This design was run with a modified .lib file in place of the original IHP SG13G2 PDK's. Gate delays, capacitances and power were changed (see the excerpt below), so these are not the results of the original IHP SG13G2. The PDK's .lef, .gds and wire RC files are unchanged.

`src/rtl/mbe_mult_pkg.sv`:
```
// Shared types and helpers for the MBE multiplier scheduler slice.
package mbe_mult_pkg;
  localparam int OPW    = 11;
  localparam int PW     = 22;
  localparam int MAXREQ = 8;

  typedef logic signed [OPW-1:0] operand_t;
  typedef logic signed [PW-1:0]  product_t;

  // Pick requester idx's operand out of a bus zero-padded to MAXREQ slots.
  function automatic operand_t op_slice(input logic [MAXREQ*OPW-1:0] bus,
                                        input int unsigned idx);
    return operand_t'(bus[idx*OPW +: OPW]);
  endfunction
endpackage

```
`src/rtl/mbe_mult_arbiter_if.sv`:
```
// Requester and result handshakes of the shared multiplier scheduler.
interface mbe_mult_arbiter_if
  import mbe_mult_pkg::*;
#(
  parameter int NREQ = 4
) ();
  localparam int IDW = $clog2(NREQ);

  logic [NREQ-1:0]     req_valid;
  logic [NREQ-1:0]     req_ready;
  logic [NREQ*OPW-1:0] req_a;
  logic [NREQ*OPW-1:0] req_b;
  logic                res_valid;
  logic                res_ready;
  product_t            res_p;
  logic [IDW-1:0]      res_id;

  modport master (
    output req_valid, req_a, req_b, res_ready,
    input  req_ready, res_valid, res_p, res_id
  );

  modport slave (
    input  req_valid, req_a, req_b, res_ready,
    output req_ready, res_valid, res_p, res_id
  );
endinterface

```
`src/rtl/mul_res_fifo.sv`:
```
// Synchronous result FIFO; async reset clears storage so the head reads zero.
module mul_res_fifo #(
  parameter int W     = 24,
  parameter int DEPTH = 4
) (
  input  logic                   clk,
  input  logic                   rst_n,
  input  logic                   push,
  input  logic [W-1:0]           wdata,
  input  logic                   pop,
  output logic [W-1:0]           rdata,
  output logic [$clog2(DEPTH):0] count,
  output logic                   empty,
  output logic                   full
);
  localparam int AW = $clog2(DEPTH);

  logic [W-1:0]  mem [DEPTH];
  logic [AW-1:0] wr_ptr;
  logic [AW-1:0] rd_ptr;
  logic          do_push;
  logic          do_pop;

  assign do_push = push & ~full;
  assign do_pop  = pop & ~empty;

  always_ff @(posedge clk or negedge rst_n) begin
    if (!rst_n) begin
      for (int unsigned i = 0; i < DEPTH; i++) mem[i] <= '0;
      wr_ptr <= '0;
      rd_ptr <= '0;
      count  <= '0;
    end else begin
      if (do_push) begin
        mem[wr_ptr] <= wdata;
        wr_ptr      <= wr_ptr + 1'b1;
      end
      if (do_pop) rd_ptr <= rd_ptr + 1'b1;
      count <= count + (AW+1)'(do_push) - (AW+1)'(do_pop);
    end
  end

  assign empty = (count == '0);
  assign full  = (count == (AW+1)'(DEPTH));
  assign rdata = mem[rd_ptr];
endmodule

```
`src/rtl/mbe_mult_arbiter.sv`:
```
// Round-robin scheduler sharing one external 11x11 signed multiplier datapath
// among NREQ requesters; results return tagged, in issue order, via a FIFO.
module mbe_mult_arbiter
  import mbe_mult_pkg::*;
#(
  parameter int NREQ  = 4,
  parameter int DEPTH = 4
) (
  input  logic                clk,
  input  logic                rst_n,
  mbe_mult_arbiter_if.slave   bus,
  output operand_t            mul_a,
  output operand_t            mul_b,
  input  product_t            mul_p,
  output logic                busy
);
  localparam int IDW = $clog2(NREQ);
  localparam int CW  = $clog2(DEPTH) + 1;
  localparam int EW  = PW + IDW;

  logic [IDW-1:0]          rr_ptr;
  logic [IDW-1:0]          grant_idx;
  logic                    grant_any;
  logic [IDW-1:0]          s1_id;
  logic                    s1_valid;
  logic                    can_issue;
  logic                    issue;
  int unsigned             cand;
  logic [MAXREQ*OPW-1:0]   a_pad;
  logic [MAXREQ*OPW-1:0]   b_pad;
  logic [CW-1:0]           fifo_count;
  logic                    fifo_empty;
  logic                    fifo_full;
  logic [EW-1:0]           head;

  assign a_pad = (MAXREQ*OPW)'(bus.req_a);
  assign b_pad = (MAXREQ*OPW)'(bus.req_b);

  // First valid requester at or after rr_ptr, wrapping modulo NREQ.
  always_comb begin
    grant_idx = '0;
    grant_any = 1'b0;
    cand      = 0;
    for (int unsigned k = 0; k < NREQ; k++) begin
      cand = (32'(rr_ptr) + k) % NREQ;
      if (!grant_any && bus.req_valid[cand]) begin
        grant_any = 1'b1;
        grant_idx = IDW'(cand);
      end
    end
  end

  // A pop in the same cycle earns no credit: the bound stays conservative.
  assign can_issue     = (32'(fifo_count) + 32'(s1_valid)) < DEPTH;
  assign issue         = grant_any & can_issue;
  assign bus.req_ready = (issue & rst_n) ? (NREQ'(1) << grant_idx) : '0;

  always_ff @(posedge clk or negedge rst_n) begin
    if (!rst_n) begin
      mul_a    <= '0;
      mul_b    <= '0;
      s1_id    <= '0;
      s1_valid <= 1'b0;
      rr_ptr   <= '0;
    end else if (issue) begin
      mul_a    <= op_slice(a_pad, 32'(grant_idx));
      mul_b    <= op_slice(b_pad, 32'(grant_idx));
      s1_id    <= grant_idx;
      s1_valid <= 1'b1;
      rr_ptr   <= (grant_idx == IDW'(NREQ-1)) ? '0 : grant_idx + 1'b1;
    end else begin
      s1_valid <= 1'b0;
    end
  end

  mul_res_fifo #(
    .W     (EW),
    .DEPTH (DEPTH)
  ) u_fifo (
    .clk   (clk),
    .rst_n (rst_n),
    .push  (s1_valid),
    .wdata ({mul_p, s1_id}),
    .pop   (bus.res_valid & bus.res_ready),
    .rdata (head),
    .count (fifo_count),
    .empty (fifo_empty),
    .full  (fifo_full)
  );

  assign bus.res_valid = ~fifo_empty;
  assign bus.res_p     = product_t'(head[EW-1:IDW]);
  assign bus.res_id    = head[IDW-1:0];
  assign busy          = s1_valid | ~fifo_empty;

  overflow_a: assert property (@(posedge clk) disable iff (!rst_n) !(s1_valid && fifo_full));
endmodule

```
`src/flat_wrapper.sv`:
```
// flat-port wrapper written by rule: the top's interface ports become plain ports
module mbe_mult_arbiter_flat import mbe_mult_pkg::*;
#(
  parameter int NREQ  = 4,
  parameter int DEPTH = 4
)
  (clk, rst_n, mul_a, mul_b, mul_p, busy, bus_req_valid, bus_req_a, bus_req_b, bus_res_ready, bus_req_ready, bus_res_valid, bus_res_p, bus_res_id);
  mbe_mult_arbiter_if #(.NREQ(NREQ)) bus_i ();
  input  logic clk;
  input  logic rst_n;
  output operand_t mul_a;
  output operand_t mul_b;
  input  product_t mul_p;
  output logic busy;
  input wire logic [$bits(bus_i.req_valid)-1:0] bus_req_valid;
  input wire logic [$bits(bus_i.req_a)-1:0] bus_req_a;
  input wire logic [$bits(bus_i.req_b)-1:0] bus_req_b;
  input wire logic [$bits(bus_i.res_ready)-1:0] bus_res_ready;
  output wire logic [$bits(bus_i.req_ready)-1:0] bus_req_ready;
  output wire logic [$bits(bus_i.res_valid)-1:0] bus_res_valid;
  output wire logic [$bits(bus_i.res_p)-1:0] bus_res_p;
  output wire logic [$bits(bus_i.res_id)-1:0] bus_res_id;
  assign bus_i.req_valid = bus_req_valid;
  assign bus_i.req_a = bus_req_a;
  assign bus_i.req_b = bus_req_b;
  assign bus_i.res_ready = bus_res_ready;
  assign bus_req_ready = bus_i.req_ready;
  assign bus_res_valid = bus_i.res_valid;
  assign bus_res_p = bus_i.res_p;
  assign bus_res_id = bus_i.res_id;
  mbe_mult_arbiter #(.NREQ(NREQ), .DEPTH(DEPTH)) u_core (.clk(clk), .rst_n(rst_n), .bus(bus_i), .mul_a(mul_a), .mul_b(mul_b), .mul_p(mul_p), .busy(busy));
endmodule
```
`config.mk`:
```
export PLATFORM = ihp-sg13g2
export DESIGN_NAME = mbe_mult_arbiter_flat
export DESIGN_NICKNAME = d
export VERILOG_FILES = /design/src/rtl/mbe_mult_pkg.sv /design/src/rtl/mbe_mult_arbiter_if.sv /design/src/rtl/mul_res_fifo.sv /design/src/rtl/mbe_mult_arbiter.sv /design/src/flat_wrapper.sv
export SDC_FILE = /design/constraint.sdc
export NUM_CORES = 1
export LEC_CHECK = 0
export BUFFER_PORTS_ARGS = -buffer_cell sg13g2_buf_2
export CAP_MARGIN = 10
export CORE_UTILIZATION = 30
export CTS_BUF_LIST = sg13g2_buf_8
export DETAILED_ROUTE_END_ITERATION = 7
export LIB_FILES = /design/modified/sg13g2_stdcell_typ_1p20V_25C.lib
export SLEW_MARGIN = 20
export SYNTH_ARGS = -nofsm -noshare
export SYNTH_HDL_FRONTEND = slang
export SYNTH_SLANG_ARGS = --single-unit
```
`constraint.sdc`:
```
create_clock -name clk -period 3.1 [get_ports clk]
set_clock_uncertainty 0.05 [all_clocks]
set_input_delay 0.31 -clock clk [delete_from_list [all_inputs] [get_ports clk]]
set_output_delay 0.31 -clock clk [all_outputs]
set_load 0.1 [all_outputs]
```
`ihp-sg13g2_excerpts/config.mk`:
```
# From ihp-sg13g2/config.mk (excerpt)
# A value set with ?= is a default, which the design's own settings replace.
export DONT_USE_CELLS += \
sg13g2_lgcp_1 \
sg13g2_sighold \
sg13g2_slgcp_1 \
sg13g2_dfrbp_2
export IO_PLACER_V ?= Metal2
export IO_PLACER_H ?= Metal3
export CORE_MARGIN ?= 17.5
export PLACE_DENSITY ?= 0.65
export MIN_ROUTING_LAYER    ?= Metal2
export MAX_ROUTING_LAYER    ?= Metal5
```
`ihp-sg13g2_excerpts/tech.lef`:
```
# From ihp-sg13g2/lef/sg13g2_tech.lef (excerpt)
LAYER Metal2
  TYPE ROUTING ;
  DIRECTION VERTICAL ;
  PITCH 0.48 ;
  WIDTH 0.20 ;
END Metal2
LAYER Metal3
  TYPE ROUTING ;
  DIRECTION HORIZONTAL ;
  PITCH 0.42 ;
  WIDTH 0.20 ;
END Metal3
LAYER Metal4
  TYPE ROUTING ;
  DIRECTION VERTICAL ;
  PITCH 0.48 ;
  WIDTH 0.20 ;
END Metal4
LAYER Metal5
  TYPE ROUTING ;
  DIRECTION HORIZONTAL ;
  PITCH 0.42 ;
  WIDTH 0.20 ;
END Metal5
# From ihp-sg13g2/lef/sg13g2_stdcell.lef (excerpt)
SITE CoreSite
  CLASS CORE ;
  SIZE 0.48 BY 3.78 ;
END CoreSite
```
`ihp-sg13g2_excerpts/setRC.tcl`:
```
# From ihp-sg13g2/setRC.tcl (excerpt)
# Resistance in kohm and capacitance in pF, per um of wire. Final timing uses extracted values instead.
set_layer_rc -layer Metal2 -resistance 2.53519E-03 -capacitance 1.69121E-04
set_layer_rc -layer Metal3 -resistance 1.54329E-03 -capacitance 1.82832E-04
set_layer_rc -layer Metal4 -resistance 6.31424E-04 -capacitance 1.66454E-04
set_layer_rc -layer Metal5 -resistance 6.84051E-04 -capacitance 8.57431E-05
set_wire_rc -signal -resistance 2.07259E-03 -capacitance 1.73072E-04
set_wire_rc -clock -resistance 2.48603E-03 -capacitance 1.44812E-04
```
`ihp-sg13g2_excerpts/modified/cells.lib`:
```
/* modified .lib: these are not the original PDK's values */
/* An excerpt, not the whole library; the values are the modified ones that the flow read. It holds,
   for a selection of cell families, the type with the most total area after synthesis of run 1.
   Some cells of the worst setup path after layout of run 1 are included. Delay tables are given for
   some arcs of that path, cut to the rows and columns near its slews and loads. Where several
   tables fit an arc's edges, the slowest sets its delay; tables that set no delay on this path are
   left out. The other tables are samples, cut to their first index points. Other cells, attributes
   and tables are omitted. */
/* /design/modified/sg13g2_stdcell_typ_1p20V_25C.lib (modified) */
library (sg13g2_stdcell_typ_1p20V_25C) {
  delay_model : table_lookup;
  capacitive_load_unit (1,pf);
  leakage_power_unit : "1pW";
  time_unit : "1ns";
  voltage_unit : "1V";
  nom_voltage : 1.2;
  power_lut_template (POWER_7x7ds1) {
    variable_1 : input_transition_time;
    variable_2 : total_output_net_capacitance;
  }
  lu_table_template (TIMING_DELAY_7x7ds1) {
    variable_1 : input_net_transition;
    variable_2 : total_output_net_capacitance;
  }
  power_lut_template (passive_POWER_7x1ds1) {
    variable_1 : input_transition_time;
  }
  cell (sg13g2_a221oi_1) {
    area : 14.5152;
    cell_leakage_power : 107.342;
    pin (Y) {
      direction : "output";
      function : "!((A1*A2)+(B1*B2)+C1)";
      max_capacitance : 0.3;
      timing () {
        related_pin : "A1";
        timing_sense : negative_unate;
        timing_type : combinational;
        cell_rise (TIMING_DELAY_7x7ds1) {
          index_1 ("0.0186, 0.0966, 0.174");
          index_2 ("0.001, 0.0234");
          values ( \
            "0.0939752, 0.270468", \
            "0.118921, 0.297264", \
            "0.136234, 0.317463" \
          );
        }
      }
      internal_power () {
        related_pin : "C1";
        rise_power (POWER_7x7ds1) {
          index_1 ("0.0186, 0.0966");
          index_2 ("0.001, 0.0234, 0.039");
          values ( \
            "0.00519788, 0.00563369, 0.00563514", \
            "0.00499803, 0.00530037, 0.0053486" \
          );
        }
      }
    }
    pin (A1) {
      direction : "input";
      capacitance : 0.00379718;
    }
    pin (A2) {
      direction : "input";
      capacitance : 0.00384316;
    }
    pin (B1) {
      direction : "input";
      capacitance : 0.0037434;
    }
    pin (B2) {
      direction : "input";
      capacitance : 0.00386636;
    }
    pin (C1) {
      direction : "input";
      capacitance : 0.00365555;
    }
  }
  cell (sg13g2_and3_1) {
    area : 12.7008;
    cell_leakage_power : 117.33;
    pin (X) {
      direction : "output";
      function : "(A*B*C)";
      max_capacitance : 0.3;
      timing () {
        related_pin : "A";
        timing_sense : positive_unate;
        timing_type : combinational;
        cell_rise (TIMING_DELAY_7x7ds1) {
          index_1 ("0.0186, 0.0966, 0.174");
          index_2 ("0.001, 0.0234");
          values ( \
            "0.128558, 0.236676", \
            "0.174031, 0.28288", \
            "0.207134, 0.318178" \
          );
        }
      }
    }
    pin (A) {
      direction : "input";
      capacitance : 0.00324572;
    }
    pin (B) {
      direction : "input";
      capacitance : 0.00321844;
    }
    pin (C) {
      direction : "input";
      capacitance : 0.00322877;
    }
  }
  cell (sg13g2_buf_1) {
    area : 7.2576;
    pin (X) {
      direction : "output";
      function : "A";
      max_capacitance : 0.3;
      timing () {
        related_pin : "A";
        timing_sense : positive_unate;
        timing_type : combinational;
        cell_rise (TIMING_DELAY_7x7ds1) {
          index_1 ("0.0966, 0.174, 0.3294, 0.6408");
          index_2 ("0.039, 0.0648, 0.108");
          values ( \
            "0.173588, 0.238221, 0.346522", \
            "0.192909, 0.257651, 0.365807", \
            "0.221567, 0.286017, 0.394046", \
            "0.262905, 0.327273, 0.434901" \
          );
        }
      }
    }
    pin (A) {
      direction : "input";
      capacitance : 0.00242183;
    }
  }
  cell (sg13g2_buf_2) {
    area : 9.072;
    pin (X) {
      direction : "output";
      function : "A";
      max_capacitance : 0.6;
      timing () {
        related_pin : "A";
        timing_sense : positive_unate;
        timing_type : combinational;
        cell_fall (TIMING_DELAY_7x7ds1) {
          index_1 ("0.0186, 0.0966");
          index_2 ("0.078, 0.1296, 0.216");
          values ( \
            "0.141935, 0.193666, 0.279969", \
            "0.175835, 0.227534, 0.31381" \
          );
        }
      }
    }
    pin (A) {
      direction : "input";
      capacitance : 0.00280261;
    }
  }
  cell (sg13g2_buf_8) {
    area : 23.5872;
    cell_leakage_power : 505.664;
    pin (X) {
      direction : "output";
      function : "A";
      max_capacitance : 2.4;
    }
    pin (A) {
      direction : "input";
      capacitance : 0.00916538;
    }
  }
  cell (sg13g2_dfrbpq_1) {
    area : 48.9888;
    cell_leakage_power : 321.625;
    pin (Q) {
      direction : "output";
      function : "IQ";
      max_capacitance : 0.3;
      timing () {
        related_pin : "CLK";
        timing_sense : non_unate;
        timing_type : rising_edge;
        cell_rise (TIMING_DELAY_7x7ds1) {
          index_1 ("0.0186, 0.0966");
          index_2 ("0.001, 0.0234, 0.039, 0.0648");
          values ( \
            "0.201642, 0.285807, 0.341685, 0.434397", \
            "0.250109, 0.335016, 0.391043, 0.483293" \
          );
        }
      }
    }
    pin (CLK) {
      direction : "input";
      capacitance : 0.00337901;
      internal_power () {
        rise_power (passive_POWER_7x1ds1) {
          index_1 ("0.0186, 0.0966, 0.174");
          values ( \
            "0.0219831, 0.0212144, 0.0212669" \
          );
        }
      }
    }
    pin (D) {
      direction : "input";
      capacitance : 0.00173194;
    }
    pin (RESET_B) {
      direction : "input";
      capacitance : 0.00620573;
    }
    ff (IQ,IQN) {
      clear : "RESET_B'";
      clocked_on : "CLK";
      next_state : "D";
    }
  }
  cell (sg13g2_inv_1) {
    area : 5.4432;
    cell_leakage_power : 68.0435;
    pin (Y) {
      direction : "output";
      function : "!(A)";
      max_capacitance : 0.3;
      timing () {
        related_pin : "A";
        timing_sense : negative_unate;
        timing_type : combinational;
        cell_rise (TIMING_DELAY_7x7ds1) {
          index_1 ("0.0186, 0.0966, 0.174");
          index_2 ("0.001, 0.0234");
          values ( \
            "0.0178913, 0.0738603", \
            "0.0346551, 0.11082", \
            "0.0430296, 0.140096" \
          );
        }
      }
    }
    pin (A) {
      direction : "input";
      capacitance : 0.00306817;
    }
  }
  cell (sg13g2_mux2_1) {
    area : 18.144;
    cell_leakage_power : 266.046;
    pin (X) {
      direction : "output";
      function : "(!S*A0)+(S*A1)";
      max_capacitance : 0.3;
      internal_power () {
        related_pin : "S";
        rise_power (POWER_7x7ds1) {
          index_1 ("0.0186, 0.0966, 0.174");
          index_2 ("0.001, 0.0234, 0.039");
          values ( \
            "0.0165197, 0.0172124, 0.0172625", \
            "0.0163535, 0.017011, 0.0171173", \
            "0.0162967, 0.0168254, 0.0169375" \
          );
        }
      }
    }
    pin (A0) {
      direction : "input";
      capacitance : 0.00280836;
    }
    pin (A1) {
      direction : "input";
      capacitance : 0.00291346;
    }
    pin (S) {
      direction : "input";
      capacitance : 0.00510081;
    }
  }
  cell (sg13g2_mux4_1) {
    area : 38.1024;
    pin (X) {
      direction : "output";
      function : "(A0*(!S0*!S1))+(A1*(S0*!S1))+(A2*(!S0*S1))+(A3*(S0*S1))";
      max_capacitance : 0.3;
      timing () {
        related_pin : "S0";
        timing_sense : negative_unate;
        timing_type : combinational;
        when : "(A2 * !A3 * S1)";
        cell_fall (TIMING_DELAY_7x7ds1) {
          index_1 ("0.3294, 0.6408");
          index_2 ("0.001, 0.0234, 0.039");
          values ( \
            "0.270132, 0.343409, 0.379566", \
            "0.320656, 0.394177, 0.430214" \
          );
        }
      }
    }
    pin (A0) {
      direction : "input";
      capacitance : 0.00281022;
    }
    pin (A1) {
      direction : "input";
      capacitance : 0.00278734;
    }
    pin (A2) {
      direction : "input";
      capacitance : 0.00280886;
    }
    pin (A3) {
      direction : "input";
      capacitance : 0.00287124;
    }
    pin (S0) {
      direction : "input";
      capacitance : 0.00833127;
    }
    pin (S1) {
      direction : "input";
      capacitance : 0.00506823;
    }
  }
  cell (sg13g2_nand2b_1) {
    area : 9.072;
    cell_leakage_power : 105.467;
    pin (Y) {
      direction : "output";
      function : "!(!A_N*B)";
      max_capacitance : 0.3;
      timing () {
        related_pin : "A_N";
        timing_sense : positive_unate;
        timing_type : combinational;
        cell_rise (TIMING_DELAY_7x7ds1) {
          index_1 ("0.0186, 0.0966, 0.174");
          index_2 ("0.001, 0.0234, 0.039");
          values ( \
            "0.0604243, 0.136373, 0.186857", \
            "0.0991117, 0.175723, 0.226424", \
            "0.123511, 0.200823, 0.251444" \
          );
        }
      }
    }
    pin (A_N) {
      direction : "input";
      capacitance : 0.00257851;
    }
    pin (B) {
      direction : "input";
      capacitance : 0.00347918;
    }
  }
  cell (sg13g2_nor2b_1) {
    area : 9.072;
    cell_leakage_power : 87.2729;
    pin (Y) {
      direction : "output";
      function : "!(A+!B_N)";
      max_capacitance : 0.3;
      timing () {
        related_pin : "A";
        timing_sense : negative_unate;
        timing_type : combinational;
        cell_rise (TIMING_DELAY_7x7ds1) {
          index_1 ("0.0186, 0.0966, 0.174");
          index_2 ("0.001, 0.0234, 0.039");
          values ( \
            "0.0434461, 0.206748, 0.317655", \
            "0.0716525, 0.250133, 0.361181", \
            "0.086858, 0.291266, 0.404066" \
          );
        }
      }
    }
    pin (A) {
      direction : "input";
      capacitance : 0.00342047;
    }
    pin (B_N) {
      direction : "input";
      capacitance : 0.00265114;
    }
  }
  cell (sg13g2_o21ai_1) {
    area : 9.072;
    cell_leakage_power : 78.5168;
    pin (Y) {
      direction : "output";
      function : "!((A1+A2)*B1)";
      max_capacitance : 0.3;
      timing () {
        related_pin : "A1";
        timing_sense : negative_unate;
        timing_type : combinational;
        cell_rise (TIMING_DELAY_7x7ds1) {
          index_1 ("0.0186, 0.0966");
          index_2 ("0.001, 0.0234, 0.039");
          values ( \
            "0.0648363, 0.216918, 0.321054", \
            "0.0924879, 0.248351, 0.352762" \
          );
        }
      }
    }
    pin (A1) {
      direction : "input";
      capacitance : 0.00323669;
    }
    pin (A2) {
      direction : "input";
      capacitance : 0.00320698;
    }
    pin (B1) {
      direction : "input";
      capacitance : 0.00308124;
    }
  }
  cell (sg13g2_or2_1) {
    area : 9.072;
    cell_leakage_power : 65.4901;
    pin (X) {
      direction : "output";
      function : "(A+B)";
      max_capacitance : 0.3;
      timing () {
        related_pin : "A";
        timing_sense : positive_unate;
        timing_type : combinational;
        cell_rise (TIMING_DELAY_7x7ds1) {
          index_1 ("0.0186, 0.0966, 0.174");
          index_2 ("0.001, 0.0234");
          values ( \
            "0.0484754, 0.105213", \
            "0.0804361, 0.137624", \
            "0.101047, 0.158983" \
          );
        }
      }
    }
    pin (A) {
      direction : "input";
      capacitance : 0.00353031;
    }
    pin (B) {
      direction : "input";
      capacitance : 0.00328488;
    }
  }
  cell (sg13g2_xnor2_1) {
    area : 14.5152;
    cell_leakage_power : 107.122;
    pin (Y) {
      direction : "output";
      function : "!(A^B)";
      max_capacitance : 0.3;
      timing () {
        related_pin : "A";
        timing_sense : non_unate;
        timing_type : combinational;
        cell_rise (TIMING_DELAY_7x7ds1) {
          index_1 ("0.0186, 0.0966");
          index_2 ("0.001, 0.0234");
          values ( \
            "0.0707149, 0.24234", \
            "0.106519, 0.284158" \
          );
        }
      }
    }
    pin (A) {
      direction : "input";
      capacitance : 0.00657749;
    }
    pin (B) {
      direction : "input";
      capacitance : 0.00595332;
    }
  }
}
```
Results with the modified .lib:
=== After elaboration in Yosys (flattened, before gate mapping) ===
Cells that the tools add are included.

* Mux-type cells: 25
* Shift operators: 3
* Eq/ne operators: 2
* Magnitude comparators: 8
* Reductions and logical operators: 8
* Add/sub/neg operators: 9
* Bitwise logic cells: 10
* $mul: 1

{| class="wikitable"
|+ Operators with widths
! kind !! number
|-
| 88-bit by 7-bit indexed part select with 11-bit output || 2
|-
| 96-bit bitwise mux || 1
|-
| 24-bit 2-to-1 mux || 3
|-
| 24-bit binary-select mux with 2-bit select || 1
|-
| 24-bit demux with 2-bit select || 1
|-
| 32-bit by 3-bit less-than comparator with 1-bit output (second input constant) || 1
|-
| 2-bit by 3-bit less-than comparator with 1-bit output (second input constant) || 4
|-
| 2-bit 2-to-1 mux || 5
|-
| 1-bit 2-to-1 mux || 9
|-
| 2-bit by 1-bit adder with 2-bit output (second input constant) || 4
|-
| 1-bit binary-select mux with 2-bit select || 4
|-
| 3-bit >= comparator (second input constant) || 2
|-
| 2-bit by 4-bit multiplier with 6-bit output (second input constant) || 1
|-
| 2-bit inverter with 3-bit output || 2
|-
| 1-bit AND || 5
|-
| 2-bit adder (second input constant) || 2
|-
| 3-bit by 1-bit adder with 4-bit output || 1
|-
| 1-bit logical AND || 4
|-
| 4-bit 2-to-1 mux || 1
|-
| 1-bit by 2-bit << shifter with 4-bit output (first input constant) || 1
|-
| 3-bit by 1-bit adder with 3-bit output || 1
|-
| 3-bit equality test (second input constant) || 1
|-
| 1-bit zero test || 3
|-
| 3-bit zero test || 1
|-
| other kinds (5) || 6
|}

* Input bits: 117
* Register bits after elaboration: 130
* Logic and storage cells: 78
* Output and inout bits: 52

=== Logic depth before layout (Yosys ltp) ===
Gate-level depths: netlist of run 1.

* Depth in word-level cells: 15
* Gate-level depth with buffers: 8
* Mapped depth without buffers: 6

=== Hierarchy ===
A second synthesis of run 1 with hierarchy kept.

* Cell total of the unflattened synthesis: 515
* Area, all modules: 11968.7 µm²

{| class="wikitable"
|+ Modules (own cells, without submodules)
! module !! area each (µm²) !! cells each !! times used !! seq. area each (µm²)
|-
| mul_res_fifo || 8417.0 || 284 || 1 || 5045.8
|-
| mbe_mult_arbiter || 3551.7 || 231 || 1 || 1322.7
|}

=== Least setup slack after synthesis of run 1 ===
OpenSTA, ideal clock, no wires.

* Path kind: input to output
* Start: in bus_req_valid[2]
* End: out bus_req_ready[2]
* Data required time: 2740 ps
* Arrival time: 2010 ps
* Buffers on the path: 2
* Stages on the path: 8
* Setup slack: 730 ps
* Path through: buf_2 > or2_1 > o21ai_1 > or2_1 > buf_2 > inv_1 > nand2_1 > nor3_1

* Word-level cells in the longest chain between the ends: 15
* Elaborated cells on any way between the ends: 26
* Those cells by class: 1 x shift; 17 x mux; 2 x bitwise; 6 x reduce/logical

{| class="wikitable"
|+ RTL lines
! item !! RTL line !! text
|-
| start, declared || flat_wrapper.sv:15 || <nowiki>input wire logic [$bits(bus_i.req_valid)-1:0] bus_req_valid;</nowiki>
|-
| 1-bit binary-select mux with 2-bit select || mbe_mult_arbiter.sv:46 || <nowiki>if (!grant_any && bus.req_valid[cand]) begin</nowiki>
|-
| 1-bit 2-to-1 mux (implied by the code) || mbe_mult_arbiter.sv:46 ||
|-
| 1-bit 2-to-1 mux || mbe_mult_arbiter.sv:46 ||
|-
| 1-bit zero test || mbe_mult_arbiter.sv:46 ||
|-
| 1-bit logical AND || mbe_mult_arbiter.sv:46 ||
|-
| 1-bit 2-to-1 mux || mbe_mult_arbiter.sv:46 ||
|-
| 1-bit zero test || mbe_mult_arbiter.sv:46 ||
|-
| 1-bit logical AND || mbe_mult_arbiter.sv:46 ||
|-
| 1-bit 2-to-1 mux || mbe_mult_arbiter.sv:46 ||
|-
| 1-bit zero test || mbe_mult_arbiter.sv:46 ||
|-
| 1-bit logical AND || mbe_mult_arbiter.sv:46 ||
|-
| 1-bit 2-to-1 mux (*) || mbe_mult_arbiter.sv:46 ||
|-
| 1-bit AND (*) || mbe_mult_arbiter.sv:55 || <nowiki>assign issue = grant_any & can_issue;</nowiki>
|-
| net u_core.issue || mbe_mult_arbiter.sv:27 || <nowiki>logic issue;</nowiki>
|-
| 1-bit AND (*) || mbe_mult_arbiter.sv:56 || <nowiki>assign bus.req_ready = (issue & rst_n) ? (NREQ'(1) << grant_idx) : '0;</nowiki>
|-
| 4-bit 2-to-1 mux (*) || mbe_mult_arbiter.sv:56 ||
|-
| end, declared || flat_wrapper.sv:19 || <nowiki>output wire logic [$bits(bus_i.req_ready)-1:0] bus_req_ready;</nowiki>
|}

Mark *: on every way through the listed nets, which the timed path passes. The rest lies on a longest branch. The select of a mux whose other input is x is not followed.

=== Final worst setup path of run 1 ===
* Start: reg u_core.u_fifo.rd_ptr[0]
* End: out bus_res_p[8]

* Word-level cells in the longest chain between the ends: 4

{| class="wikitable"
|+ RTL lines
! item !! RTL line !! text
|-
| start, declared || mul_res_fifo.sv:20 || <nowiki>logic [AW-1:0] rd_ptr;</nowiki>
|-
| start signal, assigned || mul_res_fifo.sv:38 || <nowiki>if (do_pop) rd_ptr <= rd_ptr + 1'b1;</nowiki>
|-
| 2-bit inverter with 3-bit output (implied by the code) || mul_res_fifo.sv:45 || <nowiki>assign rdata = mem[rd_ptr];</nowiki>
|-
| 24-bit binary-select mux with 2-bit select || mul_res_fifo.sv:45 ||
|-
| 24-bit 2-to-1 mux (implied by the code) (2 in a row) || mul_res_fifo.sv:45 ||
|-
| end, declared || flat_wrapper.sv:21 || <nowiki>output wire logic [$bits(bus_i.res_p)-1:0] bus_res_p;</nowiki>
|}

Every way passes these cells. The select of a mux whose other input is x is not followed.

=== The excerpt's cells in the synthesized netlist of run 1 ===
{| class="wikitable"
|+ Cells by type
! library cell !! number !! total area (µm²)
|-
| dfrbpq_1 || 130 || 6368.5
|-
| mux2_1 || 96 || 1741.8
|-
| mux4_1 || 24 || 914.5
|-
| a221oi_1 || 24 || 348.4
|-
| o21ai_1 || 33 || 299.4
|-
| and3_1 || 22 || 279.4
|-
| inv_1 || 51 || 277.6
|-
| buf_8 || 10 || 235.9
|-
| buf_2 || 20 || 181.4
|-
| buf_1 || 9 || 65.3
|-
| nor2b_1 || 7 || 63.5
|-
| xnor2_1 || 4 || 58.1
|-
| nand2b_1 || 6 || 54.4
|-
| or2_1 || 4 || 36.3
|-
| types not in the excerpt (16) || 91 || 935.4
|-
| all cells || 531 || 11859.9
|}

=== Worst setup path after layout of run 1, arc by arc ===
With extracted wires. A load is pins plus wire; the timer also models wire resistance, so a delay can differ from the table's value at that load.

* Path kind: register to output
* Launch clock arrival: 0.2648 ns

{| class="wikitable"
|+ Arc by arc
! library cell !! timing arc !! edge in and out !! input wire delay (ns) !! input transition (ns) !! load (pF) !! arc delay (ns)
|-
| dfrbpq_1 || CLK to Q || rise to rise || 0.0000 || 0.0214 || 0.0239 || 0.2893
|-
| buf_1 || A to X || rise to rise || 0.0004 || 0.1330 || 0.0647 || 0.2463
|-
| buf_1 || A to X || rise to rise || 0.0013 || 0.2405 || 0.0908 || 0.3339
|-
| mux4_1 || S0 to X || rise to fall || 0.0017 || 0.3352 || 0.0084 || 0.2952
|-
| buf_2 || A to X || fall to fall || 0.0001 || 0.0532 || 0.1039 || 0.1816
|}

* Arrival time: 1.6163 ns
* Data required time: 2.7400 ns
* Setup slack: 1.1237 ns

Results with the modified .lib:
==> flow_metrics.env, run 1 <==
export IMPL_status="complete, but fails checks"
export IMPL_violations="max-fanout violations"
export IMPL_final_core_util_pct=37.18
export IMPL_hpwlAfterDp_um=19670
export IMPL_synth_compound_area_share_pct=10.29
export IMPL_critPathCaptureType="primary output"
export IMPL_cts_tree="built"
export IMPL_dpl_cell_area_mm2=0.01332
export IMPL_synth_area_per_cell_um2=22.34
export IMPL_yosys_cell_types_count=30
export IMPL_hold_class="primary input to register"
export IMPL_cts_setup_buffers=0
export IMPL_tns_ns=0
export IMPL_whs_path_depth=2
export IMPL_die_y_um=233.8
export IMPL_yosys_mux_area_fraction_pct=22.40
export IMPL_r2r_end="u_core.mul_a[8]"
export IMPL_synth_area_top_cells="dfrbpq_1, mux2_1, mux4_1"
export IMPL_switchingPower_mw=3.736
export IMPL_critPathMaxFanout=7
export IMPL_p_leak_nw=941.5
export IMPL_r2r_cells=9
export IMPL_clk_pin_slew_ns=0.02
export IMPL_intPower_mw=11.45
export IMPL_wl_um=25350
export IMPL_cap_violations=0
export IMPL_worstPathArrival_ns=1.62
export IMPL_synth_top_area_share_pct=53.70
export IMPL_yosysTopAreaCell="dfrbpq_1"
export IMPL_clock_path_buffers=3
export IMPL_htree_levels=5
export IMPL_reg2reg_slack_ns=1.24
export IMPL_postLayoutCellArea_mm2=0.01449
export IMPL_crit_required_ns=2.74
export IMPL_area_growth_pct=22.15
export IMPL_r2r_start="u_core.u_fifo.count[0]"
export IMPL_routedWlPerCell_um=32.75
export IMPL_grt_start_max_net_pins=17
export IMPL_clock_fmax_mhz=506.0
export IMPL_clkPwrFrac_pct=16.6
export IMPL_slew_violations=0
export IMPL_row_count=52
export IMPL_drtAntennaViolNets=0
export IMPL_critPathKind="register to primary output"
export IMPL_synth_simple_gate_area_share_pct=5.737
export IMPL_nNetsFinal=891
export IMPL_cts_resized_gates=0
export IMPL_setup_slack_ns=1.124
export IMPL_ys_seq_area_share_pct=53.70
export IMPL_dpl_worst_slack_ns=1.241
export IMPL_ys_ff_latch=130
export IMPL_insertion_delay_ns=0.27
export IMPL_finalHoldWorstSlack_ns=0.1954
export IMPL_post_route_cells_drive_above_1_share_pct=29.33
export IMPL_port_buffers=168
export IMPL_synth_comb_area_leader="multiplexers"
export IMPL_swShare_pct=24.60
export IMPL_drv_fanout=1
export IMPL_setup_worst_path_end="bus_res_p[8]"
export IMPL_relSlewSlack_pct=77.96
export IMPL_max_vdd_ir_drop_v=0.01061
export IMPL_core_area_mm2=0.03897
export IMPL_drc=0
export IMPL_finalCritPeriodShare_pct=63.75
export IMPL_track_usage_pct=6.130
export IMPL_setup_viol=0
export IMPL_initial_core_util_pct=30.44
export IMPL_synthCells=531
export IMPL_power_frac_comb_pct=35.5
export IMPL_antenna_cells=0
export IMPL_routabilityCongestion=0.6161
export IMPL_tightest_slew_ns=0.5527
export IMPL_crit_path_start_kind="register"
export IMPL_p_total_mw=15.19
export IMPL_cts_hold_buf=0
export IMPL_cts_root_buffer="buf_8"
export IMPL_antenna_found_initial=0
export IMPL_finalHoldViolCount=0
export IMPL_rsz0062_at_grt="no"
export IMPL_grt_pass1_vias=5512
export IMPL_yosysWarnings=1
export IMPL_viasPerCell=6.309
export IMPL_grt_pass1_wl_um=38380
export IMPL_overflow=0
export IMPL_die_x_um=233.8
export IMPL_pin_count=169
export IMPL_drt_initial_drc_count=221
export IMPL_synthXorXnorAreaFrac_pct=0.7343
export IMPL_syn_nets=648
export IMPL_clock_sinks=130
export IMPL_pwr_share_seq_pct=47.9
export IMPL_setup_worst_path_start="u_core.u_fifo.rd_ptr[0]"
export IMPL_power_density_mw_per_mm2=1048
export IMPL_tap_cells=0
export IMPL_syn_area_mm2=0.01186
export IMPL_dr_total_vias=4883
export IMPL_layout_min_cycle_time_ns=1.976
export IMPL_dr_pass1_iters=5
export IMPL_fin_cells=774
export IMPL_placedCellCount=723
export IMPL_die_area_mm2=0.05468
export IMPL_numCtsBuffers=49
worst min path at each step:
| stage | from | to | slack, ns |
|---|---|---|---|
| 2_1_floorplan | u_core.u_fifo.mem[76] | u_core.u_fifo.mem[76] | 0.30 |
| 3_3_place_gp | u_core.mul_b[1] | u_core.mul_b[1] | 0.29 |
| 6_report | mul_p[3] | u_core.u_fifo.mem[29] | 0.20 |
| 4_1_cts | mul_p[3] | u_core.u_fifo.mem[29] | 0.17 |
| 3_5_place_dp | u_core.mul_b[3] | u_core.mul_b[3] | 0.30 |
| 5_1_grt | mul_p[3] | u_core.u_fifo.mem[5] | 0.16 |
worst max-delay path, stage by stage (launching register included):
cell,delay (ns)
dfrbpq_1,0.29
buf_1,0.25
buf_1,0.33
mux4_1,0.30
buf_2,0.18
final cells by class:
| type | instances | area, um2 |
|---|---|---|
| sequential | 130 | 6369 |
| clock buffer | 49 | 1156 |
| clock inverter | 2 | 10.89 |
| inverter | 51 | 277.6 |
| timing repair buffer | 237 | 2030 |
| multi-input combinational | 305 | 4645 |
| fill | 2386 | 24480 |
layout by cell type (no fill, tap or decap), drive strengths merged:
master  count
nor2b       8
and2        2
nand4       3
mux2       96
inv        53
a22oi      22
nand2       7
nand2b      8
or2         4
xnor2       4
buf       286
nand3b      1
o21ai      33
nor2        6
nand3       3
mux4       24
nor3        1
xor2        2
dfrbpq    130
and3       22
a221oi     24
a21oi      32
a21o        3
cell usage after synthesis (all sizes together):
cell type / number
nor2: 6
nor2b: 8
and2: 2
mux2: 96
nor3: 1
inv: 51
xnor2: 4
buf: 45
mux4: 24
nand2b: 8
nand3b: 1
a22oi: 22
a21o: 3
nand3: 3
and3: 22
a221oi: 24
nand2: 7
xor2: 2
dfrbpq: 130
or2: 4
a21oi: 32
nand4: 3
o21ai: 33
state kept, by name (all words and copies together), names as in the netlist:
register              count
u_core.s1_id              2
u_core.u_fifo.count       3
u_core.rr_ptr             2
u_core.u_fifo.wr_ptr      2
u_core.mul_b             11
u_core.u_fifo.rd_ptr      2
u_core.mul_a             11
u_core.s1_valid           1
u_core.u_fifo.mem        96
power groups by stage:
| stage | Sequential (mW) | Combinational (mW) | Clock [mW] |
|---|---|---|---|
| 2_1_floorplan | 7.66 | 4.14 | 0 |
| 3_3_place_gp | 7.30 | 5.41 | 0 |
| 3_5_place_dp | 7.31 | 5.43 | 0 |
| 4_1_cts | 7.28 | 5.44 | 2.55 |
| 5_1_grt | 7.35 | 5.65 | 2.63 |
| 6_report | 7.27 | 5.39 | 2.52 |
routing by layer:
layer | track usage [%] | vias up | wire length [um]
Metal3 | 11.13 | 68 | 12890
Metal1 | - | 2546 | -
Metal2 | 13.57 | 2269 | 12250
Metal4 | 0 | 0 | 208
Metal5 | 0 | - | 0
cell families (layout without fill, tap and decap cells):
logic type,count (synthesis),after routing
buffers and inverters,96,339
xor gates and xnor gates,6,6
muxes,120,120
DFF,130,130
AOI/OAI and AO/OA,114,114
and+or+nand+nor,65,65
No activity file was read; power rests on OpenSTA's default activity.
==> run 2, diff against run 1 <==
--- a/config.mk
+++ b/config.mk
@@ -5,6 +5,7 @@
 export SDC_FILE = /design/constraint.sdc
 export NUM_CORES = 1
 export LEC_CHECK = 0
+export ABC_AREA = 1
 export BUFFER_PORTS_ARGS = -buffer_cell sg13g2_buf_2
 export CAP_MARGIN = 10
 export CORE_UTILIZATION = 30
==> constraint.sdc (replaced) <==
create_clock -name clk -period 1.7 [get_ports clk]
set_clock_uncertainty 0.05 [all_clocks]
set_input_delay 0.17 -clock clk [delete_from_list [all_inputs] [get_ports clk]]
set_output_delay 0.17 -clock clk [all_outputs]
set_load 0.1 [all_outputs]
Results with the modified .lib:
==> flow_metrics.env, run 2 <==
export IMPL_area_growth_pct=34.90
export IMPL_drc=0
export IMPL_synthCells=811
export IMPL_cp_num_buf_inv=5
export IMPL_antenna_found_initial=0
export IMPL_insertion_delay_ns=0.27
export IMPL_yosysWarnings=1
export IMPL_final_common_cell="buf_2"
export IMPL_whs_path_depth=3
export IMPL_crit_required_ns=1.48
export IMPL_row_count=52
export IMPL_wl_metal2_um=14860
export IMPL_nNetsFinal=1255
export IMPL_worstPathArrival_ns=1.74
export IMPL_viasPerCell=5.793
export IMPL_ys_seq_area_share_pct=52.85
export IMPL_cap_violations=0
export IMPL_wl_um=30400
export IMPL_top_register="u_core.u_fifo.mem"
export IMPL_track_usage_pct=7.252
export IMPL_dr_total_vias=6598
export IMPL_dpl_worst_slack_ns=-0.08824
export IMPL_core_area_mm2=0.03934
export IMPL_critPathMostFrequentCell="buf_8"
export IMPL_worstPathCellList="o21ai_1 > nand2_2 > nand2_2 > buf_2 > nor2_2 > a21oi_1 > nand2_1 > buf_4 > buf_8 > buf_8 > nor3_2 > buf_8"
export IMPL_routedWlPerCell_um=26.69
export IMPL_grt_pass1_vias=6985
export IMPL_yosysTopAreaCell="dfrbpq_1"
export IMPL_finalHoldWorstSlack_ns=0.05998
export IMPL_wl_metal4_um=493
export IMPL_syn_area_mm2=0.01205
export IMPL_tap_cells=0
export IMPL_synth_ff_type="dfrbpq_1"
export IMPL_critPathKind="register to primary output"
export IMPL_htree_levels=5
export IMPL_syn_nets=928
export IMPL_r2r_end="u_core.mul_a[8]"
export IMPL_yosys_cell_types_count=23
export IMPL_routabilityCongestion=0.6303
export IMPL_overflow=0
export IMPL_numCtsBuffers=49
export IMPL_relSlewSlack_pct=89.72
export IMPL_die_area_mm2=0.05542
export IMPL_grt_pass1_wl_um=46690
export IMPL_tns_ns=-3.860
export IMPL_violations="max-fanout violations, negative setup slack"
export IMPL_tightest_slew_ns=0.2577
export IMPL_status="complete, but fails checks"
export IMPL_min_from="bus_req_b[40]"
export IMPL_largest_register_ffs=96
export IMPL_antenna_cells=0
export IMPL_ys_ff_latch=130
export IMPL_clk_pin_slew_ns=0.02
export IMPL_clock_path_buffers=3
export IMPL_r2r_start="u_core.rr_ptr[0]"
export IMPL_hpwlAfterDp_um=23620
export IMPL_fin_cells=1139
export IMPL_die_y_um=235.4
export IMPL_initial_core_util_pct=30.63
export IMPL_synth_top_area_share_pct=52.85
export IMPL_reg_top3="u_core.u_fifo.mem x96, u_core.mul_a x11, u_core.mul_b x11"
export IMPL_yosys_top_cells_count="nand2_1, a21oi_1, dfrbpq_1, nor2_1, o21ai_1"
export IMPL_finalHoldViolCount=0
export IMPL_r2r_cells=14
export IMPL_hold_path_endpoint="u_core.mul_b[7]"
export IMPL_post_route_cells_drive_above_1_share_pct=28.27
export IMPL_synth_area_per_cell_um2=14.86
export IMPL_drv_fanout=1
export IMPL_cpPeakStageDelay_ns=0.28
export IMPL_cts_tree="built"
export IMPL_critPathCaptureType="primary output"
export IMPL_critPathTopFamily="simple AND/OR/NAND/NOR gates"
export IMPL_setup_slack_ns=-0.2650
export IMPL_wl_metal3_um=15040
export IMPL_pin_count=169
export IMPL_rsz0062_at_grt="yes"
export IMPL_slew_violations=0
export IMPL_crit_path_start_kind="register"
export IMPL_finalCritPeriodShare_pct=115.6
export IMPL_clock_fmax_mhz=508.9
export IMPL_port_buffers=168
export IMPL_synth_area_top_cells="dfrbpq_1, a21oi_1, nand2_1"
export IMPL_dr_pass1_iters=4
export IMPL_setup_viol=28
export IMPL_clock_sinks=130
export IMPL_hold_class="primary input to register"
export IMPL_drt_initial_drc_count=366
export IMPL_critPathMaxFanout=8
export IMPL_drtAntennaViolNets=0
export IMPL_placedCellCount=1070
export IMPL_cts_root_buffer="buf_8"
export IMPL_final_cell_mix="buf_2, a21oi_1, nand2_1, dfrbpq_1, buf_1"
export IMPL_critPathSlowestCell="dfrbpq_2"
export IMPL_reg2reg_slack_ns=-0.18
export IMPL_layout_min_cycle_time_ns=1.965
export IMPL_synth_most_common_cell="nand2_1"
export IMPL_grt_start_max_net_pins=17
export IMPL_die_x_um=235.4
-- run 2: worst max path at each step --
stage | from | endpoint | slack [ns] | cells after the start
after global placement | u_core.rr_ptr[0] | u_core.mul_b[1] | -0.06 | 15
after detailed placement | u_core.rr_ptr[0] | u_core.mul_b[1] | -0.09 | 15
final | u_core.rr_ptr[0] | bus_req_ready[1] | -0.26 | 12
after floorplan | u_core.rr_ptr[0] | bus_req_ready[0] | -0.16 | 10
after CTS | u_core.rr_ptr[0] | bus_req_ready[1] | -0.23 | 14
after global routing | u_core.rr_ptr[0] | bus_req_ready[1] | -0.40 | 12
-- run 2: area by class of cell --
cell class | instances | area (um2)
clock inverters | 3 | 16.33
multi-input cells | 581 | 5086
fillers | 2531 | 23090
flip-flops and latches | 130 | 6372
inverters | 43 | 244.9
clock buffers | 49 | 1156
repair buffers | 333 | 3382
-- run 2: logic make-up after synthesis --
family                 after synthesis  share of synthesized area [%]
flip-flops                         130                          52.85
AND/OR/NAND/NOR                    341                          22.13
XOR/XNOR                             7                         0.8432
AO/OA/AOI/OAI                      233                          18.02
buffers and inverters              100                          6.158
-- run 2: through the flow --
| step | util (%) | instance area, um2 |
|---|---|---|
| finish | 41.32 | 16260 |
| CTS | 41.13 | 16180 |
| detailed placement | 37.19 | 14630 |
| global placement | 37.19 | 14630 |
| global route | 41.32 | 16260 |
| floorplan | - | 12170 |
-- run 2: tightest hold or removal path, delay by kind of cell --
kind                   cells  cell delay, ns
AOI/OAI and AO/OA          2            0.12
buffers and inverters      1            0.05
-- run 2: what timing repair did --
item                                    4_1_cts  5_1_grt
resized for setup                            42       20
hold buffers                                  0        0
pin swaps                                    20       14
endpoints found under the setup margin       39       40
setup buffers                                16        3
-- run 2: per-layer routing --
metal   part of all wire, %  GRT usage, %
Metal2                   49         16.43
Metal3                   49         12.85
Metal4                  1.6      0.007839
Metal5                    0             0
Power of run 2 is not shown: default switching activity piles up to over one toggle a cycle in this logic, so the estimate is an artifact.
==> run 3, diff against run 2 <==
==> constraint.sdc (replaced) <==
create_clock -name clk -period 1.7 [get_ports clk]
set_clock_uncertainty 0.05 [all_clocks]
set_input_delay 0.255 -clock clk [delete_from_list [all_inputs] [get_ports clk]]
set_output_delay 0.255 -clock clk [all_outputs]
set_load 0.1 [all_outputs]
Results with the modified .lib:
==> flow_metrics.env, run 3 (same netlist as run 2, synthesis figures left out) <==
export IMPL_grt_pass1_vias=7012
export IMPL_core_area_mm2=0.03934
export IMPL_viasPerCell=5.798
export IMPL_critPathMaxFanout=8
export IMPL_area_growth_pct=37.23
export IMPL_critPathCaptureType="primary output"
export IMPL_antenna_found_initial=0
export IMPL_relSlewSlack_pct=89.92
export IMPL_pin_count=169
export IMPL_wl_metal4_um=588
export IMPL_dr_pass1_iters=5
export IMPL_hpwlAfterDp_um=23480
export IMPL_post_route_cells_drive_above_1_share_pct=28.17
export IMPL_clock_sinks=130
export IMPL_antenna_cells=0
export IMPL_top_register="u_core.u_fifo.mem"
export IMPL_crit_path_start_kind="register"
export IMPL_drt_initial_drc_count=411
export IMPL_fin_cells=1150
export IMPL_clock_path_buffers=3
export IMPL_finalHoldWorstSlack_ns=0.1468
export IMPL_reg_top3="u_core.u_fifo.mem x96, u_core.mul_a x11, u_core.mul_b x11"
export IMPL_r2r_end="u_core.mul_a[3]"
export IMPL_rsz0062_at_grt="yes"
export IMPL_wl_metal3_um=15160
export IMPL_dr_total_vias=6668
export IMPL_final_core_util_pct=42.04
export IMPL_numCtsBuffers=49
export IMPL_drtAntennaViolNets=0
export IMPL_finalHoldViolCount=0
export IMPL_postLayoutCellArea_mm2=0.01654
export IMPL_overflow=0
export IMPL_critPathKind="register to primary output"
export IMPL_largest_register_ffs=96
export IMPL_reg2reg_slack_ns=-0.28
export IMPL_die_x_um=235.4
export IMPL_final_common_cell="buf_2"
export IMPL_wl_metal2_um=14780
export IMPL_row_count=52
export IMPL_die_area_mm2=0.05542
export IMPL_slew_violations=0
export IMPL_wl_um=30530
export IMPL_placedCellCount=1068
export IMPL_die_y_um=235.4
export IMPL_clk_pin_slew_ns=0.03
export IMPL_fill_cells=2438
export IMPL_hold_class="primary input to register"
export IMPL_cts_tree="built"
export IMPL_htree_levels=5
export IMPL_worstPathArrival_ns=1.78
export IMPL_track_usage_pct=7.375
export IMPL_violations="max-fanout violations, negative setup slack"
export IMPL_setup_worst_path_start="u_core.rr_ptr[0]"
export IMPL_initial_core_util_pct=30.63
export IMPL_clock_fmax_mhz=479.7
export IMPL_port_buffers=168
export IMPL_crit_required_ns=1.39
export IMPL_nNetsFinal=1267
export IMPL_drv_fanout=1
export IMPL_tap_cells=0
export IMPL_finalCritPeriodShare_pct=122.6
export IMPL_drc=0
export IMPL_layout_min_cycle_time_ns=2.085
export IMPL_grt_start_max_net_pins=17
export IMPL_r2r_start="u_core.rr_ptr[0]"
export IMPL_setup_slack_ns=-0.3845
export IMPL_dpl_cell_area_mm2=0.01472
export IMPL_setup_viol=29
export IMPL_grt_pass1_wl_um=46970
export IMPL_routedWlPerCell_um=26.55
export IMPL_r2r_cells=16
export IMPL_tightest_slew_ns=0.2529
export IMPL_final_cell_mix="buf_2, a21oi_1, nand2_1, dfrbpq_1, buf_1"
export IMPL_cts_root_buffer="buf_8"
export IMPL_setup_worst_path_end="bus_req_ready[0]"
export IMPL_insertion_delay_ns=0.27
export IMPL_status="complete, but fails checks"
export IMPL_routabilityCongestion=0.6118
export IMPL_cap_violations=0
-- run 3: cell count changes in the layout (fill, tap and decap cells not counted), sizes merged --
cell  previous run  this run
buf            382       394
inv             46        45
-- run 3: how the worst min path moves through the flow --
| stage | from | endpoint | slack [ns] | cells past startpoint |
|---|---|---|---|---|
| global placement | u_core.u_fifo.mem[48] | u_core.u_fifo.mem[48] | 0.30 | 2 |
| global route | mul_p[10] | u_core.u_fifo.mem[84] | 0.12 | 3 |
| floorplan | u_core.u_fifo.mem[0] | u_core.u_fifo.mem[0] | 0.29 | 2 |
| CTS | bus_req_b[20] | u_core.mul_b[9] | 0.12 | 3 |
| finish | bus_req_b[39] | u_core.mul_b[6] | 0.15 | 3 |
| detailed placement | u_core.u_fifo.mem[5] | u_core.u_fifo.mem[5] | 0.31 | 2 |
-- run 3: critical path: stages (launching register included) --
cell,delay (ns)
dfrbpq_2,0.29
buf_1,0.09
o21ai_1,0.09
buf_2,0.10
nand2_2,0.09
nand2_2,0.07
buf_1,0.09
nor2_2,0.06
nor2_1,0.11
a21oi_2,0.11
buf_2,0.11
nor3_2,0.16
buf_8,0.14
-- run 3: cell type report --
class                           instances  area (um2)  area share [%]
Clock inverter                          2       10.89         0.06583
Timing Repair Buffer                  345        3671           22.19
Sequential cell                       130        6370           38.52
Inverter                               43       248.6           1.503
Multi-Input combinational cell        581        5082           30.73
Clock buffer                           49        1156           6.988
-- run 3: stage by stage --
stage	setup WS, ns	TNS, ns
6_report	-0.3845	-6.657
2_1_floorplan	-0.2477	-0.9885
5_1_grt	-0.5272	-10.95
3_3_place_gp	-0.08404	-1.149
3_5_place_dp	-0.3407	-4.895
4_1_cts	-0.3311	-4.958
-- run 3: repair_timing --
item / in CTS / in global routing
endpoints found under the setup margin: 32 / 57
gates resized for setup: 45 / 24
hold buffers: 0 / 0
pin swaps: 23 / 12
setup buffers: 24 / 8
-- run 3: per-layer routing --
metal / GRT usage (%) / part of all wire, %
Metal4: 0 / 1.9
Metal5: 0 / 0
Metal3: 13.05 / 50
Metal2: 16.74 / 48
Power of run 3 is left out for the same reason.
